==> config.mk <==
export PLATFORM = asap7
export DESIGN_NAME = wb_stage
export DESIGN_NICKNAME = d
export VERILOG_FILES = /design/src/rtl/wb_stage_pkg.sv /design/src/rtl/wb_stage_load_align.sv /design/src/rtl/wb_stage.sv
export SDC_FILE = /design/constraint.sdc
export NUM_CORES = 1
export LEC_CHECK = 0
export BUFFER_PORTS_ARGS = -buffer_cell BUFx4_ASAP7_75t_R
export CAP_MARGIN = 5
export CORE_MARGIN = 0.75
export CORE_UTILIZATION = 40
export CORNER = TC
export DETAILED_ROUTE_END_ITERATION = 7
export PLACE_DENSITY = 0.68
export SLEW_MARGIN = 30
export SYNTH_ARGS = -nofsm -noshare
export SYNTH_HDL_FRONTEND = slang
export SYNTH_SLANG_ARGS = --single-unit
==> constraint.sdc <==
# times in ps, capacitances in fF
create_clock -name clk -period 915 [get_ports clk]
set_input_delay 0 -clock clk [delete_from_list [all_inputs] [get_ports clk]]
set_output_delay 0 -clock clk [all_outputs]
set_load 1 [all_outputs]
==> src/rtl/wb_stage_pkg.sv <==
// wb_stage_pkg -- shared definitions for the write-back stage.
//   Default widths, RISC-V load funct3 encodings and the FSM state encoding
//   used by wb_stage and load_align.
package wb_stage_pkg;

   localparam int WB_DATA_W  = 64;
   localparam int WB_RADDR_W = 5;

   // Load type encodings carried in funct3.
   localparam logic [2:0] F3_LB  = 3'b000;
   localparam logic [2:0] F3_LH  = 3'b001;
   localparam logic [2:0] F3_LW  = 3'b010;
   localparam logic [2:0] F3_LD  = 3'b011;
   localparam logic [2:0] F3_LBU = 3'b100;
   localparam logic [2:0] F3_LHU = 3'b101;
   localparam logic [2:0] F3_LWU = 3'b110;

   typedef enum logic [1:0] {
      ST_IDLE      = 2'd0,
      ST_WAIT_RESP = 2'd1,
      ST_WRITE     = 2'd2
   } wb_state_e;

endpackage

==> src/rtl/wb_stage_load_align.sv <==
// load_align -- combinational load data extraction and extension.
//   funct3   : load type (LB/LH/LW/LD/LBU/LHU/LWU; 111 behaves as LD)
//   off      : load address bits [2:0]; offset bits below the access size
//              are ignored, there is no misalignment trap
//   rdata    : raw aligned doubleword from data memory
//   ext_data : selected lane, sign- or zero-extended to DATA_W
module load_align
   import wb_stage_pkg::*;
#(
   parameter int DATA_W = WB_DATA_W
) (
   input  logic [2:0]        funct3,
   input  logic [2:0]        off,
   input  logic [DATA_W-1:0] rdata,
   output logic [DATA_W-1:0] ext_data
);

   logic [7:0]  lane_b;
   logic [15:0] lane_h;
   logic [31:0] lane_w;

   always_comb begin
      // Lane selects: byte by off[2:0], half by off[2:1], word by off[2].
      lane_b = rdata[{off, 3'b000} +: 8];
      lane_h = rdata[{off[2:1], 4'b0000} +: 16];
      lane_w = rdata[{off[2], 5'b00000} +: 32];

      case (funct3)
         F3_LB:   ext_data = {{(DATA_W-8){lane_b[7]}}, lane_b};
         F3_LH:   ext_data = {{(DATA_W-16){lane_h[15]}}, lane_h};
         F3_LW:   ext_data = {{(DATA_W-32){lane_w[31]}}, lane_w};
         F3_LBU:  ext_data = {{(DATA_W-8){1'b0}}, lane_b};
         F3_LHU:  ext_data = {{(DATA_W-16){1'b0}}, lane_h};
         F3_LWU:  ext_data = {{(DATA_W-32){1'b0}}, lane_w};
         default: ext_data = rdata;   // LD and the unused 111 encoding
      endcase
   end

endmodule

==> src/rtl/wb_stage.sv <==
// wb_stage -- write-back pipeline stage.
//   Accepts one instruction per cycle from MEM (valid/ready), waits for the
//   data-memory response on loads, and drives the register-file write port.
//
//   Handshake: an instruction transfers on a cycle where mem_valid_i and
//   mem_ready_o are both 1. mem_ready_o depends only on state (low while a
//   load waits for its response). dmem_rvalid_i has no ready; it is only
//   looked at while waiting for a response.
//
//   Ports:
//     clk, rst            clock, asynchronous active-high reset
//     mem_*               instruction from MEM stage
//     dmem_rvalid_i/rdata data-memory read response
//     reg_wr_*            registered register-file write port
//     dbg_state_o         current FSM state (wb_state_e encoding)
module wb_stage
   import wb_stage_pkg::*;
#(
   parameter int DATA_W  = WB_DATA_W,
   parameter int RADDR_W = WB_RADDR_W
) (
   input  logic               clk,
   input  logic               rst,
   input  logic               mem_valid_i,
   output logic               mem_ready_o,
   input  logic               mem_wr_en_i,
   input  logic [RADDR_W-1:0] mem_wr_addr_i,
   input  logic [DATA_W-1:0]  mem_alu_data_i,
   input  logic               mem_is_load_i,
   input  logic [2:0]         mem_funct3_i,
   input  logic [2:0]         mem_byte_off_i,
   input  logic               dmem_rvalid_i,
   input  logic [DATA_W-1:0]  dmem_rdata_i,
   output logic               reg_wr_en_o,
   output logic [RADDR_W-1:0] reg_wr_addr_o,
   output logic [DATA_W-1:0]  reg_wr_data_o,
   output logic [1:0]         dbg_state_o
);

   wb_state_e state_q, state_d;

   logic               accept;
   logic               resp;
   logic               alu_wr;
   logic               ld_wr;

   // Load fields held while the response is outstanding.
   logic               ld_wr_en_q;
   logic [RADDR_W-1:0] ld_addr_q;
   logic [2:0]         ld_funct3_q;
   logic [2:0]         ld_off_q;
   logic [DATA_W-1:0]  ld_data;

   // ---------------- FSM: state register ----------------
   always_ff @(posedge clk or posedge rst) begin
      if (rst) state_q <= ST_IDLE;
      else     state_q <= state_d;
   end

   // ---------------- FSM: next state ----------------
   always_comb begin
      state_d = state_q;
      case (state_q)
         ST_IDLE, ST_WRITE: begin
            if (accept) state_d = mem_is_load_i ? ST_WAIT_RESP : ST_WRITE;
            else        state_d = ST_IDLE;
         end
         ST_WAIT_RESP: begin
            if (dmem_rvalid_i) state_d = ST_WRITE;
         end
         default: state_d = ST_IDLE;
      endcase
   end

   // ---------------- FSM: outputs ----------------
   always_comb begin
      mem_ready_o = (state_q != ST_WAIT_RESP);
      dbg_state_o = state_q;
   end

   assign accept = mem_valid_i & mem_ready_o;
   assign resp   = (state_q == ST_WAIT_RESP) & dmem_rvalid_i;

   // Register x0 is never written: the register file forwards by address
   // match, so a stray x0 write would leak a nonzero value to readers.
   assign alu_wr = accept & ~mem_is_load_i & mem_wr_en_i & (mem_wr_addr_i != '0);
   assign ld_wr  = resp & ld_wr_en_q & (ld_addr_q != '0);

   // ---------------- load capture ----------------
   always_ff @(posedge clk or posedge rst) begin
      if (rst) begin
         ld_wr_en_q  <= 1'b0;
         ld_addr_q   <= '0;
         ld_funct3_q <= '0;
         ld_off_q    <= '0;
      end else if (accept && mem_is_load_i) begin
         ld_wr_en_q  <= mem_wr_en_i;
         ld_addr_q   <= mem_wr_addr_i;
         ld_funct3_q <= mem_funct3_i;
         ld_off_q    <= mem_byte_off_i;
      end
   end

   load_align #(.DATA_W(DATA_W)) u_load_align (
      .funct3   (ld_funct3_q),
      .off      (ld_off_q),
      .rdata    (dmem_rdata_i),
      .ext_data (ld_data)
   );

   // ---------------- write port ----------------
   // The write port is loaded on the edge that enters WRITE, so it is live
   // exactly for the WRITE cycle. Address/data hold their last written
   // values otherwise.
   always_ff @(posedge clk or posedge rst) begin
      if (rst) begin
         reg_wr_en_o   <= 1'b0;
         reg_wr_addr_o <= '0;
         reg_wr_data_o <= '0;
      end else begin
         reg_wr_en_o <= alu_wr | ld_wr;
         if (alu_wr) begin
            reg_wr_addr_o <= mem_wr_addr_i;
            reg_wr_data_o <= mem_alu_data_i;
         end else if (ld_wr) begin
            reg_wr_addr_o <= ld_addr_q;
            reg_wr_data_o <= ld_data;
         end
      end
   end

endmodule

# After elaboration in Yosys (flattened, before gate mapping)
# Index checks and enable logic that the tools add are counted.
[classes]
n_addsub = 0
multipliers = 0
n_div = 0
order_cmp = 0
n_eq_ne = 9
shift = 3
muxes = 9
n_bitwise = 9
reduce_logical = 7
[op_table]
columns = ["op", "count"]
rows = [
  ["64-bit case mux with 6 select lines", 1],
  ["64-bit 2-to-1 mux", 2],
  ["64-bit by 7-bit indexed part select with 16-bit output", 1],
  ["64-bit by 7-bit indexed part select with 32-bit output", 1],
  ["64-bit by 7-bit indexed part select with 8-bit output", 1],
  ["5-bit 2-to-1 mux", 2],
  ["5-bit nonzero test", 2],
  ["3-bit == test (second input constant)", 3],
  ["1-bit bitwise AND", 7],
  ["2-bit 2-to-1 mux", 3],
  ["2-bit case mux with 2 select lines", 1],
  ["3-bit by 1-bit == test with 1-bit output (second input constant)", 1],
  ["3-bit by 2-bit == test with 1-bit output (second input constant)", 1],
  ["3-bit logical NOT", 1],
  ["2-bit by 1-bit == test with 1-bit output (second input constant)", 1],
  ["2-bit == test (second input constant)", 1],
  ["2-bit logical NOT", 1],
  ["2-bit by 1-bit != test with 1-bit output (second input constant)", 1],
  ["2-bit != test (second input constant)", 1],
  ["2-bit nonzero test", 1],
  ["2-bit OR reduction", 1],
  ["1-bit logical AND", 1],
  ["1-bit inverter", 1],
  ["1-bit OR", 1],
]
[totals]
register_bits = 84
latch_bits = 0
ramBits = 0
rom_bits = 0
input_bits = 145
word_cells = 45
memories = 0

# Logic depth before layout (Yosys ltp)
# Gate-level depths: netlist of run 1.
[logic_depth]
ltp_word = 6
mapped_depth = 9

# Cells and area by module
# A second synthesis of run 1 with hierarchy kept.
[hier_totals]
hier_cells = 770
hier_area_um2 = 95.557
[modules_own_cells]
columns = ["mod", "instances", "cells_each", "area_each_um2", "seq_area_each_um2"]
rows = [
  ["wb_stage", 1, 418, 63.248, 31.843],
  ["load_align", 1, 352, 32.309, 0.000],
]

# Worst setup path before layout of run 1
# No wires, ideal clock.
[synth_path]
path_type = "register to register"
startpoint = "register ld_off_q[2]"
endpoint = "register reg_wr_data_o[32]"
t_arrival_ps = 293.0
required_time_ps = 906.6
path_slack_ps = 613.7
path_stages_with_launch = 8
n_path_buf = 1
synth_period_minus_slack_ps = 301.3
path_cell_list = "DFFASRHQNx1 -> INVx2 -> AND2x2 -> AO32x2 -> NOR3x2 -> OR4x2 -> BUFx6f -> AO21x2"
[synth_via]
elab_chain_len = 4
[synth_lines]
columns = ["item", "line_no", "text"]
rows = [
  ["start, declared", "wb_stage.sv:51", "logic [2:0] ld_off_q;"],
  ["start signal, assigned", "wb_stage.sv:100", "ld_off_q <= mem_byte_off_i;"],
  ["64-bit by 7-bit indexed part select with 32-bit output (tied with other cells)", "wb_stage_load_align.sv:26", "lane_w = rdata[{off[2], 5'b00000} +: 32];"],
  ["64-bit case mux with 6 select lines *", "wb_stage_load_align.sv:28", "case (funct3)"],
  ["64-bit 2-to-1 mux *", "wb_stage.sv:125", "end else if (ld_wr) begin"],
  ["64-bit 2-to-1 mux *", "wb_stage.sv:122", "if (alu_wr) begin"],
  ["end signal, assigned", "wb_stage.sv:124", "reg_wr_data_o <= mem_alu_data_i;"],
  ["end signal, assigned", "wb_stage.sv:127", "reg_wr_data_o <= ld_data;"],
  ["end, declared", "wb_stage.sv:36", "output logic [DATA_W-1:0] reg_wr_data_o,"],
]
# Every way passes the cells marked *; elsewhere a longest branch is shown, timed or not. The select of a mux whose other input is x is not followed.
# A chain may end at the register's enable or synchronous reset.

# Worst setup path after layout of run 1
[layout_path]
startpoint = "register ld_off_q[2]"
endpoint = "register reg_wr_data_o[48]"
# Same word-level chain as after synthesis.

==> flow_summary.ini, run 1 <==
[synthesis]
ys_warn_count = 1
async_flop_share = 1.000
yosysTopAreaCell = DFFASRHQNx1
synthTopCellsByArea = DFFASRHQNx1 (36%), AO21x1 (7.3%), AO32x1 (5.9%)
avgSynthCellArea_um2 = 0.1272
synthesis.area_um2 = 87.25
synth_top_area_frac = 0.3650
netlist_instances = 686
seq_area_frac_synth = 0.3650
ys_types = 40
synth_ff_type = DFFASRHQNx1
synth-seq-cells = 84

[worst_setup_path]
cp-startpoint = ld_off_q[2]$_DFFE_PP0P_
cp.arrival_ps = 604
worstSetupPathType = reg2reg
critPathMaxFanout = 52
rr_endpoint = reg_wr_data_o[48]$_DFFE_PP0P_
end_kind = flop
r2r_cells = 8
timing.rr.start = ld_off_q[2]$_DFFE_PP0P_
worst-endpoint-required_ps = 977
cp-start-kind = flop
ff2ff_setup_slack_ps = 373

[routing]
drt_iter0_markers = 217
wl_m3_um = 1276
wl_m4_um = 366
wl_um = 2745
drtAntennaViolNets = 0
drc_errors = 0
avgRoutedWirePerCell_um = 2.055
top_layer = M5
vias_per_cell = 6.828
firstDrtPassIters = 4
vias = 9122
drt-m2-wl_um = 963

[clocking]
cts_buffers = 9
clock_latency_ps = 66
clockBufferDepth = 2
cts_setup_buffers = 0
cts_resized = 0
cts.clk_slew.worst_paths_ps = 27
ctsHoldBuffers = 215
cts_sinks = 84
cts-root-buf = BUFx4
cts_max_level = 3
cts_tree = done

[final_layout]
nets = 1368
instances_no_fill = 1336
n_antenna_cell = 0
final_area_um2 = 134.6
fillCellCount = 1147
fin_util = 0.6261
syn_to_final_growth_pct = 54.24
ff_latch_area_um2 = 31.84
multi_input_area_um2 = 45.59
drive_above_1_share = 0.5668

[place]
portBuffers = 217
placed_cell_area_um2 = 112.6
dp.cells = 1048
place_congestion = 0.5686
dp_hpwl_um = 1939

[grt]
grt_max_degree = 69
grtUsageTotal = 0.1218
grt_pass1_wl_um = 4055
grt_overflow = 0
grt_pass1_vias = 8135

[flow_run]
drv_cap = 0

[sta]
hold_viol = 0
setup_violations = 0
period_needed_ps = 541.6
tightest_slew_ps = 213.8
relSlewSlack = 0.3319
finClkSkew_ps = 4.400
rsz0062_at_grt = no
slew_viol_final = 0
fin_tns_setup_ps = 0
max_freq_mhz = 1847
timing.final.crit_share = 0.5919

[floorplan]
start_util = 0.4059
core_um2 = 214.9
die_y_um = 16.27
fp.dieArea_um2 = 264.6
rows = 54
die_w_um = 16.27
io_pins = 218

[pwr]
ir_worst_vdd_v = 0.001261
power_density_nw_per_um2 = 4456
power_leakage_nw = 108.5

[min_path]
min_from = mem_valid_i
min_path_type = in2reg
min_to = dbg_state_o[1]$_DFFE_PP0P_
hold_path_depth = 6

[status]
status = finished, final reports clean
## kinds of logic (layout without fill, tap and decap cells)
family | after synthesis | count (layout) | synth area share
and+or+nand+nor | 159 | 159 | 0.1679
buffers and inverters | 169 | 628 | 0.1120
other | 1 | 84 | 0.0005013
DFF | 84 | 84 | 0.3650
AOI/OAI and AO/OA | 273 | 273 | 0.3546
## per-layer routing
metal  GRT usage  up-vias
M6             0        0
M1             -     3440
M7             0        -
M4       0.03959      123
M5       0.04565        0
M2        0.2883     4810
M3        0.2274      749
## how the worst max path moves through the flow
stage / cells after the start / end / slack, ps
floorplan: 7 / reg_wr_data_o[32]$_DFFE_PP0P_ / 614
global placement: 7 / reg_wr_data_o[53]$_DFFE_PP0P_ / 428
detailed placement: 7 / reg_wr_data_o[49]$_DFFE_PP0P_ / 428
CTS: 8 / reg_wr_data_o[47]$_DFFE_PP0P_ / 405
global route: 8 / reg_wr_data_o[53]$_DFFE_PP0P_ / 364
finish: 8 / reg_wr_data_o[48]$_DFFE_PP0P_ / 373
## layout by cell type, fill, tap and decap left out, types with 3 or more instances in the layout
master / n
BUFx2: 270
BUFx4: 226
INVx1: 109
DFFASRHQNx1: 84
TIEHIx1: 84
AO21x1: 73
NAND2x1: 54
AO32x1: 44
AND2x2: 42
OA211x2: 35
OA21x2: 31
AO21x2: 30
AND3x1: 21
OA222x2: 17
OR3x1: 15
AOI21x1: 11
NOR2x1: 9
AO222x2: 9
OAI21x1: 7
OR4x1: 6
AO221x1: 6
BUFx3: 6
INVx3: 5
OAI22x1: 4
BUFx6f: 4
OR2x2: 3
## flip-flops by register name (all words and copies together) (netlist names)
signal / flops
reg_wr_data_o: 64
ld_funct3_q: 3
dbg_state_o: 2
reg_wr_en_o: 1
ld_wr_en_q: 1
ld_addr_q: 5
ld_off_q: 3
reg_wr_addr_o: 5
## Yosys cell counts, types with 3 or more instances
| cell | count |
|---|---|
| INVx1 | 110 |
| DFFASRHQNx1 | 84 |
| AO21x1 | 73 |
| NAND2x1 | 54 |
| AO32x1 | 44 |
| AND2x2 | 42 |
| BUFx2 | 38 |
| OA211x2 | 35 |
| OA21x2 | 31 |
| AO21x2 | 30 |
| AND3x1 | 21 |
| OA222x2 | 17 |
| OR3x1 | 15 |
| AOI21x1 | 11 |
| BUFx3 | 10 |
| AO222x2 | 9 |
| NOR2x1 | 9 |
| OAI21x1 | 7 |
| AO221x1 | 6 |
| BUFx6f | 6 |
| OR4x1 | 6 |
| OAI22x1 | 4 |
| OR2x2 | 3 |
## power by group
group	leakage (nW)	switching, mW	internal [mW]
Clock	2.04	0.0401	0.0276
Sequential	14.5	0.0181	0.158
Combinational	92.0	0.142	0.214
## cell type report
cell class	count	share of cell area
clock buffers	11	0.009426
clock inverters	5	0.003142
flip-flops and latches	84	0.2366
multi-input cells	432	0.3388
inverters	113	0.03749
tie cells	84	0.02730
repair buffers	499	0.3238
well taps	108	0.02340
## metrics by stage
stage | hold WS [ps] | total power, mW | setup slack (ps)
6_report | 2.837 | 0.5997 | 373.4
5_1_grt | 0.5218 | 0.6202 | 363.6
4_1_cts | -18.82 | 0.5898 | 404.7
3_5_place_dp | 19.55 | 0.4819 | 428.0
3_3_place_gp | 19.64 | 0.4781 | 427.7
2_1_floorplan | -4.883 | 0.3805 | 613.7
## worst max-delay path, stage by stage, from the launching register on
cell and delay, ps:
DFFASRHQNx1 59, BUFx3 48, INVx2 119, AND2x2 46, AO32x2 37, NOR3x2 25
OR4x2 87, AO21x2 48, BUFx2 20
Power figures use the tool's default switching activity.
==> inputs of run 2 (changes only) <==
==> constraint.sdc (replaced) <==
# times in ps, capacitances in fF
create_clock -name clk -period 550 [get_ports clk]
set_input_delay 0 -clock clk [delete_from_list [all_inputs] [get_ports clk]]
set_output_delay 0 -clock clk [all_outputs]
set_load 1 [all_outputs]
==> flow_summary.ini, run 2 (synthesis results as in run 1) <==
[status]
status = finished, final reports clean

[sta]
setup_violations = 0
max_freq_mhz = 2353
rsz0062_at_grt = no
fin_ws_ps = 125.0
fin_tns_setup_ps = 0
hold_viol = 0
slew_viol_final = 0
period_needed_ps = 425.0
relSlewSlack = 0.4213
tightest_slew_ps = 185.2
timing.final.crit_share = 0.7728
finClkSkew_ps = 4.101

[final_layout]
fillCellCount = 1144
reg_top3 = reg_wr_data_o: 64 flops, ld_addr_q: 5 flops, reg_wr_addr_o: 5 flops
nets = 1370
n_antenna_cell = 0
largest_reg_flops = 64
syn_to_final_growth_pct = 54.04
layout_common_cells = BUFx2 (274), BUFx4 (226), INVx1 (109), DFFASRHQNx1 (84), TIEHIx1 (84)
top_register = reg_wr_data_o
final_common_cell = BUFx2
drive_above_1_share = 0.5675

[grt]
grt_max_degree = 47
grt_pass1_wl_um = 4320
grtUsageTotal = 0.1300
grt_overflow = 0
grt_pass1_vias = 8590

[worst_setup_path]
end_kind = flop
cp.arrival_ps = 490
cp-start-kind = flop
critPathMaxFanout = 32
worst-endpoint-required_ps = 614
worstSetupPathType = reg2reg

[clocking]
cts_tree = done
cts_buffers = 9
cts_resized = 0
ctsHoldBuffers = 216
cts.clk_slew.worst_paths_ps = 26
clockBufferDepth = 2
clock_latency_ps = 66
cts_sinks = 84
cts_setup_buffers = 0
cts-root-buf = BUFx4
cts_max_level = 3

[routing]
drtAntennaViolNets = 0
wl_m3_um = 1350
drt_iter0_markers = 247
drt-m2-wl_um = 980
avgRoutedWirePerCell_um = 2.154
vias_per_cell = 6.970
wl_um = 2882
wl_m4_um = 406
firstDrtPassIters = 4
drc_errors = 0
vias = 9326

[flow_run]
drv_cap = 0

[pwr]
p_comb_frac = 0.591
power_density_nw_per_um2 = 7513
power_leakage_nw = 108.2
pwr-share-clk = 0.121
power.share.switching = 0.3324
ir_worst_vdd_v = 0.002620
power_frac_seq = 0.288
internal_power_mw = 0.6740
p_sw_mw = 0.3357
power_mw = 1.010

[min_path]
min_path_type = in2reg

[place]
portBuffers = 217
place_congestion = 0.5738
dp_hpwl_um = 1985
dp_slack_ps = 152.3

[floorplan]
die_w_um = 16.27
die_y_um = 16.27
start_util = 0.4059
fp.dieArea_um2 = 264.6
io_pins = 218
rows = 54
core_um2 = 214.9
## run 2: changes by cell type in the layout (fill, tap and decap cells not counted)
cell / before / now
BUFx3: 6 / 8
BUFx16f: 2 / 0
BUFx10: 0 / 3
INVx3: 5 / 4
BUFx2: 270 / 274
BUFx8: 2 / 0
INVx4: 2 / 1
INVx5: 1 / 0
## run 2: power groups by stage
stage               Combinational [mW]  Clock, mW  Sequential [mW]
floorplan                        0.343          0            0.290
global placement                 0.504          0            0.295
detailed placement               0.506          0            0.296
CTS                              0.579      0.123            0.291
global route                     0.623      0.128            0.295
finish                           0.597      0.122            0.291
## run 2: path summary, 6_finish.rpt
path / from / depth (start not counted) / to / slack (ps)
setup / recovery: ld_off_q[0]$_DFFE_PP0P_ / 7 / reg_wr_data_o[49]$_DFFE_PP0P_ / 125
hold / removal: dmem_rdata_i[4] / 5 / reg_wr_data_o[4]$_DFFE_PP0P_ / 4
setup reg to reg: ld_off_q[0]$_DFFE_PP0P_ / 7 / reg_wr_data_o[49]$_DFFE_PP0P_ / 125
hold reg to reg: reg_wr_data_o[10]$_DFFE_PP0P_ / 2 / reg_wr_data_o[10]$_DFFE_PP0P_ / 71
max in group asynchronous: rst / 6 / reg_wr_data_o[19]$_DFFE_PP0P_ / 386
min in group asynchronous: rst / 5 / reg_wr_data_o[4]$_DFFE_PP0P_ / 14
## run 2: final cells by class
cell class                      instances  area, µm²  area share
Tap cell                              108      3.149     0.02343
Sequential cell                        84      31.84      0.2369
Multi-Input combinational cell        432      45.59      0.3392
Tie cell                               84      3.674     0.02734
Inverter                              113      5.045     0.03754
Clock buffer                           14      1.677     0.01248
Timing Repair Buffer                  501      43.26      0.3219
Clock inverter                          2     0.1604    0.001193
## run 2: through the flow
stage / std cells / instance area [µm²] / hold slack [ps] / util
after floorplan: 769 / 90.88 / -4.883 / -
after global placement: 1048 / 112.4 / 19.89 / 0.5231
after detailed placement: 1050 / 112.7 / 19.85 / 0.5245
after CTS: 1282 / 130.3 / -20.06 / 0.6063
after global routing: 1338 / 134.4 / 0.1805 / 0.6253
final: 1338 / 134.4 / 4.196 / 0.6253
## run 2: worst max-delay path, cell delays in order (launching register included)
cell	delay, ps
DFFASRHQNx1	102
INVx1	61
AND2x2	30
AO22x2	29
NOR3x2	26
OR4x2	87
AO21x2	49
BUFx2	19
## run 2: per-layer routing
layer | vias up | part of all wire | GRT usage
M7 | - | 0 | 0
M6 | 0 | 0 | 0
M5 | 0 | 0.050 | 0.04611
M4 | 139 | 0.14 | 0.04557
M3 | 823 | 0.47 | 0.2463
M2 | 4921 | 0.34 | 0.3023
M1 | 3443 | - | -
==> inputs of run 3 (changes only) <==
--- a/config.mk
+++ b/config.mk
@@ -5,13 +5,14 @@
 export SDC_FILE = /design/constraint.sdc
 export NUM_CORES = 1
 export LEC_CHECK = 0
+export ABC_AREA = 1
 export BUFFER_PORTS_ARGS = -buffer_cell BUFx4_ASAP7_75t_R
 export CAP_MARGIN = 5
 export CORE_MARGIN = 0.75
 export CORE_UTILIZATION = 40
 export CORNER = TC
 export DETAILED_ROUTE_END_ITERATION = 7
-export PLACE_DENSITY = 0.68
+export PLACE_DENSITY = 0.69
 export SLEW_MARGIN = 30
 export SYNTH_ARGS = -nofsm -noshare
 export SYNTH_HDL_FRONTEND = slang
==> constraint.sdc (replaced) <==
# times in ps, capacitances in fF
create_clock -name clk -period 340 [get_ports clk]
set_input_delay 0 -clock clk [delete_from_list [all_inputs] [get_ports clk]]
set_output_delay 0 -clock clk [all_outputs]
set_load 1 [all_outputs]
==> flow_summary.ini, run 3 <==
[sta]
tightest_slew_ps = 192.0
relSlewSlack = 0.4001
whs_ps = 0.2216
rsz0062_at_grt = no
period_needed_ps = 333.2
max_freq_mhz = 3002
finClkSkew_ps = 4.699
hold_viol = 0
setup_violations = 0
slew_viol_final = 0
timing.final.crit_share = 0.9799
fin_tns_setup_ps = 0

[clocking]
cts_max_level = 3
cts_buffers = 9
cts.clk_slew.worst_paths_ps = 28
cts-root-buf = BUFx4
clockBufferDepth = 2
cts_sinks = 84
clock_latency_ps = 67
cts_tree = done

[routing]
wl_m3_um = 1570
vias = 10080
drt_iter0_markers = 212
drt-m2-wl_um = 1167
firstDrtPassIters = 4
wl_um = 3199
vias_per_cell = 6.405
drc_errors = 0
wl_m4_um = 338
avgRoutedWirePerCell_um = 2.034
drtAntennaViolNets = 0

[synthesis]
seq_area_frac_synth = 0.3045
synth_top_area_frac = 0.3045
netlist_instances = 899
synthesis.area_um2 = 104.6
yosysTopAreaCell = DFFASRHQNx1
ys_types = 33
synth-seq-cells = 84
synth_ff_type = DFFASRHQNx1
synthTopCellsByArea = DFFASRHQNx1 (30%), OAI21x1 (14%), NAND2x1 (11%)
async_flop_share = 1.000
yosysMostFrequentCell = INVx1
synthTopCellsByCount = INVx1 (154), NAND2x1 (129), OAI21x1 (128)
avgSynthCellArea_um2 = 0.1163
ys_warn_count = 1

[place]
place_congestion = 0.6025
placed_cell_area_um2 = 132.5
dp.cells = 1289
dp_hpwl_um = 2326
portBuffers = 217

[final_layout]
reg_top3 = reg_wr_data_o: 64 flops, ld_addr_q: 5 flops, reg_wr_addr_o: 5 flops
drive_above_1_share = 0.4234
instances_no_fill = 1573
syn_to_final_growth_pct = 47.18
layout_common_cells = BUFx2 (267), BUFx4 (226), INVx1 (152), NAND2x1 (129), OAI21x1 (128)
final_common_cell = BUFx2
nets = 1596
n_antenna_cell = 0
fillCellCount = 1349
fin_util = 0.5984
top_register = reg_wr_data_o
final_area_um2 = 153.9
largest_reg_flops = 64

[grt]
grt_pass1_wl_um = 4933
grtUsageTotal = 0.1260
grt_pass1_vias = 9742
grt_max_degree = 51
grt_overflow = 0

[worst_setup_path]
path_delay_family = buffers and inverters
worst-path-buf-inv = 3
cp_common_cell = OAI21x1
end_kind = flop
critPathMaxStageDelay_ps = 76
cp-start-kind = flop
cp.arrival_ps = 382
worstSetupPathType = reg2reg
slowest_stage = DFFASRHQNx1
path_cells = INVx2, OA21x2, AND3x4, NAND2x2, BUFx10, OAI21x1, OAI21x1, BUFx2, NAND2x1
critPathMaxFanout = 33
worst-endpoint-required_ps = 388

[floorplan]
die_w_um = 17.67
fp.dieArea_um2 = 312.2
rows = 59
core_um2 = 257.2
start_util = 0.4066
die_y_um = 17.67
io_pins = 218

[min_path]
min_path_type = in2async

[flow_run]
drv_cap = 0

[pwr]
power_density_nw_per_um2 = 11490
ir_worst_vdd_v = 0.004954
power_leakage_nw = 126.6

[status]
status = finished, final reports clean
==> run 3: cell count changes in the layout (fill, tap and decap cells not counted), moves of 35 or more <==
cell and delta:
OAI21x1 +121, NAND2x1 +75, NOR2x1 +52, INVx1 +43, AO32x1 -42, OA211x2 -35
==> run 3: per-layer routing <==
layer  GRT usage  part of all wire  vias up
M1             -                 -     3913
M2        0.2922              0.36     5369
M3        0.2601              0.49      660
M4       0.03054              0.11      133
M5       0.03018             0.038        0
M6             0                 0        0
M7             0                 0        -
==> run 3: worst register-to-register path: cells and delay by family, from the launching register on <==
family	cells	stage delay [ps]
AO/OA/AOI/OAI	3	79
buffers and inverters	3	83
flip-flops	1	75
AND/OR/NAND/NOR	3	78
==> run 3: path summary, 6_finish.rpt <==
path / from / to / slack [ps] / depth (start not counted)
worst min register to register: ld_addr_q[2]$_DFFE_PP0P_ / reg_wr_addr_o[2]$_DFFE_PP0P_ / 64 / 1
min in group clk: dmem_rdata_i[60] / reg_wr_data_o[60]$_DFFE_PP0P_ / 0.6 / 6
max in group asynchronous: rst / reg_wr_data_o[44]$_DFFE_PP0P_ / 212 / 5
worst min-delay path: rst / reg_wr_data_o[59]$_DFFE_PP0P_ / 0.2 / 4
worst max register to register: dbg_state_o[1]$_DFFE_PP0P_ / reg_wr_data_o[44]$_DFFE_PP0P_ / 7 / 9
worst max-delay path: dbg_state_o[1]$_DFFE_PP0P_ / reg_wr_data_o[44]$_DFFE_PP0P_ / 7 / 9
==> run 3: cell families (layout without fill, tap and decap cells) <==
kind of cell    after synthesis  after routing  synth area share
simple gates                265            265            0.2338
buf+inv                     227            700            0.1225
flops                        84             84            0.3045
other cells                   1             84         0.0004182
compound gates              322            322            0.3388
==> run 3: stage by stage <==
stage	setup WS [ps]	power, mW
4_1_cts	11.33	1.759
5_1_grt	0.3601	1.837
3_5_place_dp	30.06	1.473
3_3_place_gp	33.58	1.468
2_1_floorplan	60.43	1.158
6_report	6.842	1.769
==> run 3: final cells by class <==
type / instances / area (µm²) / area share
tie cells: 84 / 3.674 / 0.02387
clock inverters: 3 / 0.2479 / 0.001610
well taps: 118 / 3.441 / 0.02235
inverters: 163 / 7.348 / 0.04774
repair buffers: 522 / 46.12 / 0.2996
flip-flops and latches: 84 / 31.84 / 0.2069
clock buffers: 12 / 1.371 / 0.008904
multi-input cells: 587 / 59.88 / 0.3890
==> run 3: power breakdown <==
group	switching (mW)	internal (mW)
Sequential	0.0559	0.429
Combinational	0.540	0.560
Clock	0.107	0.0767
Total	0.703	1.07
==> run 3: timing repair <==
item,CTS,global route
endpoints found under the hold margin,131,4
setup buffers,0,3
setup endpoints to repair,0,16
hold buffers,262,4
gates resized for setup,0,1
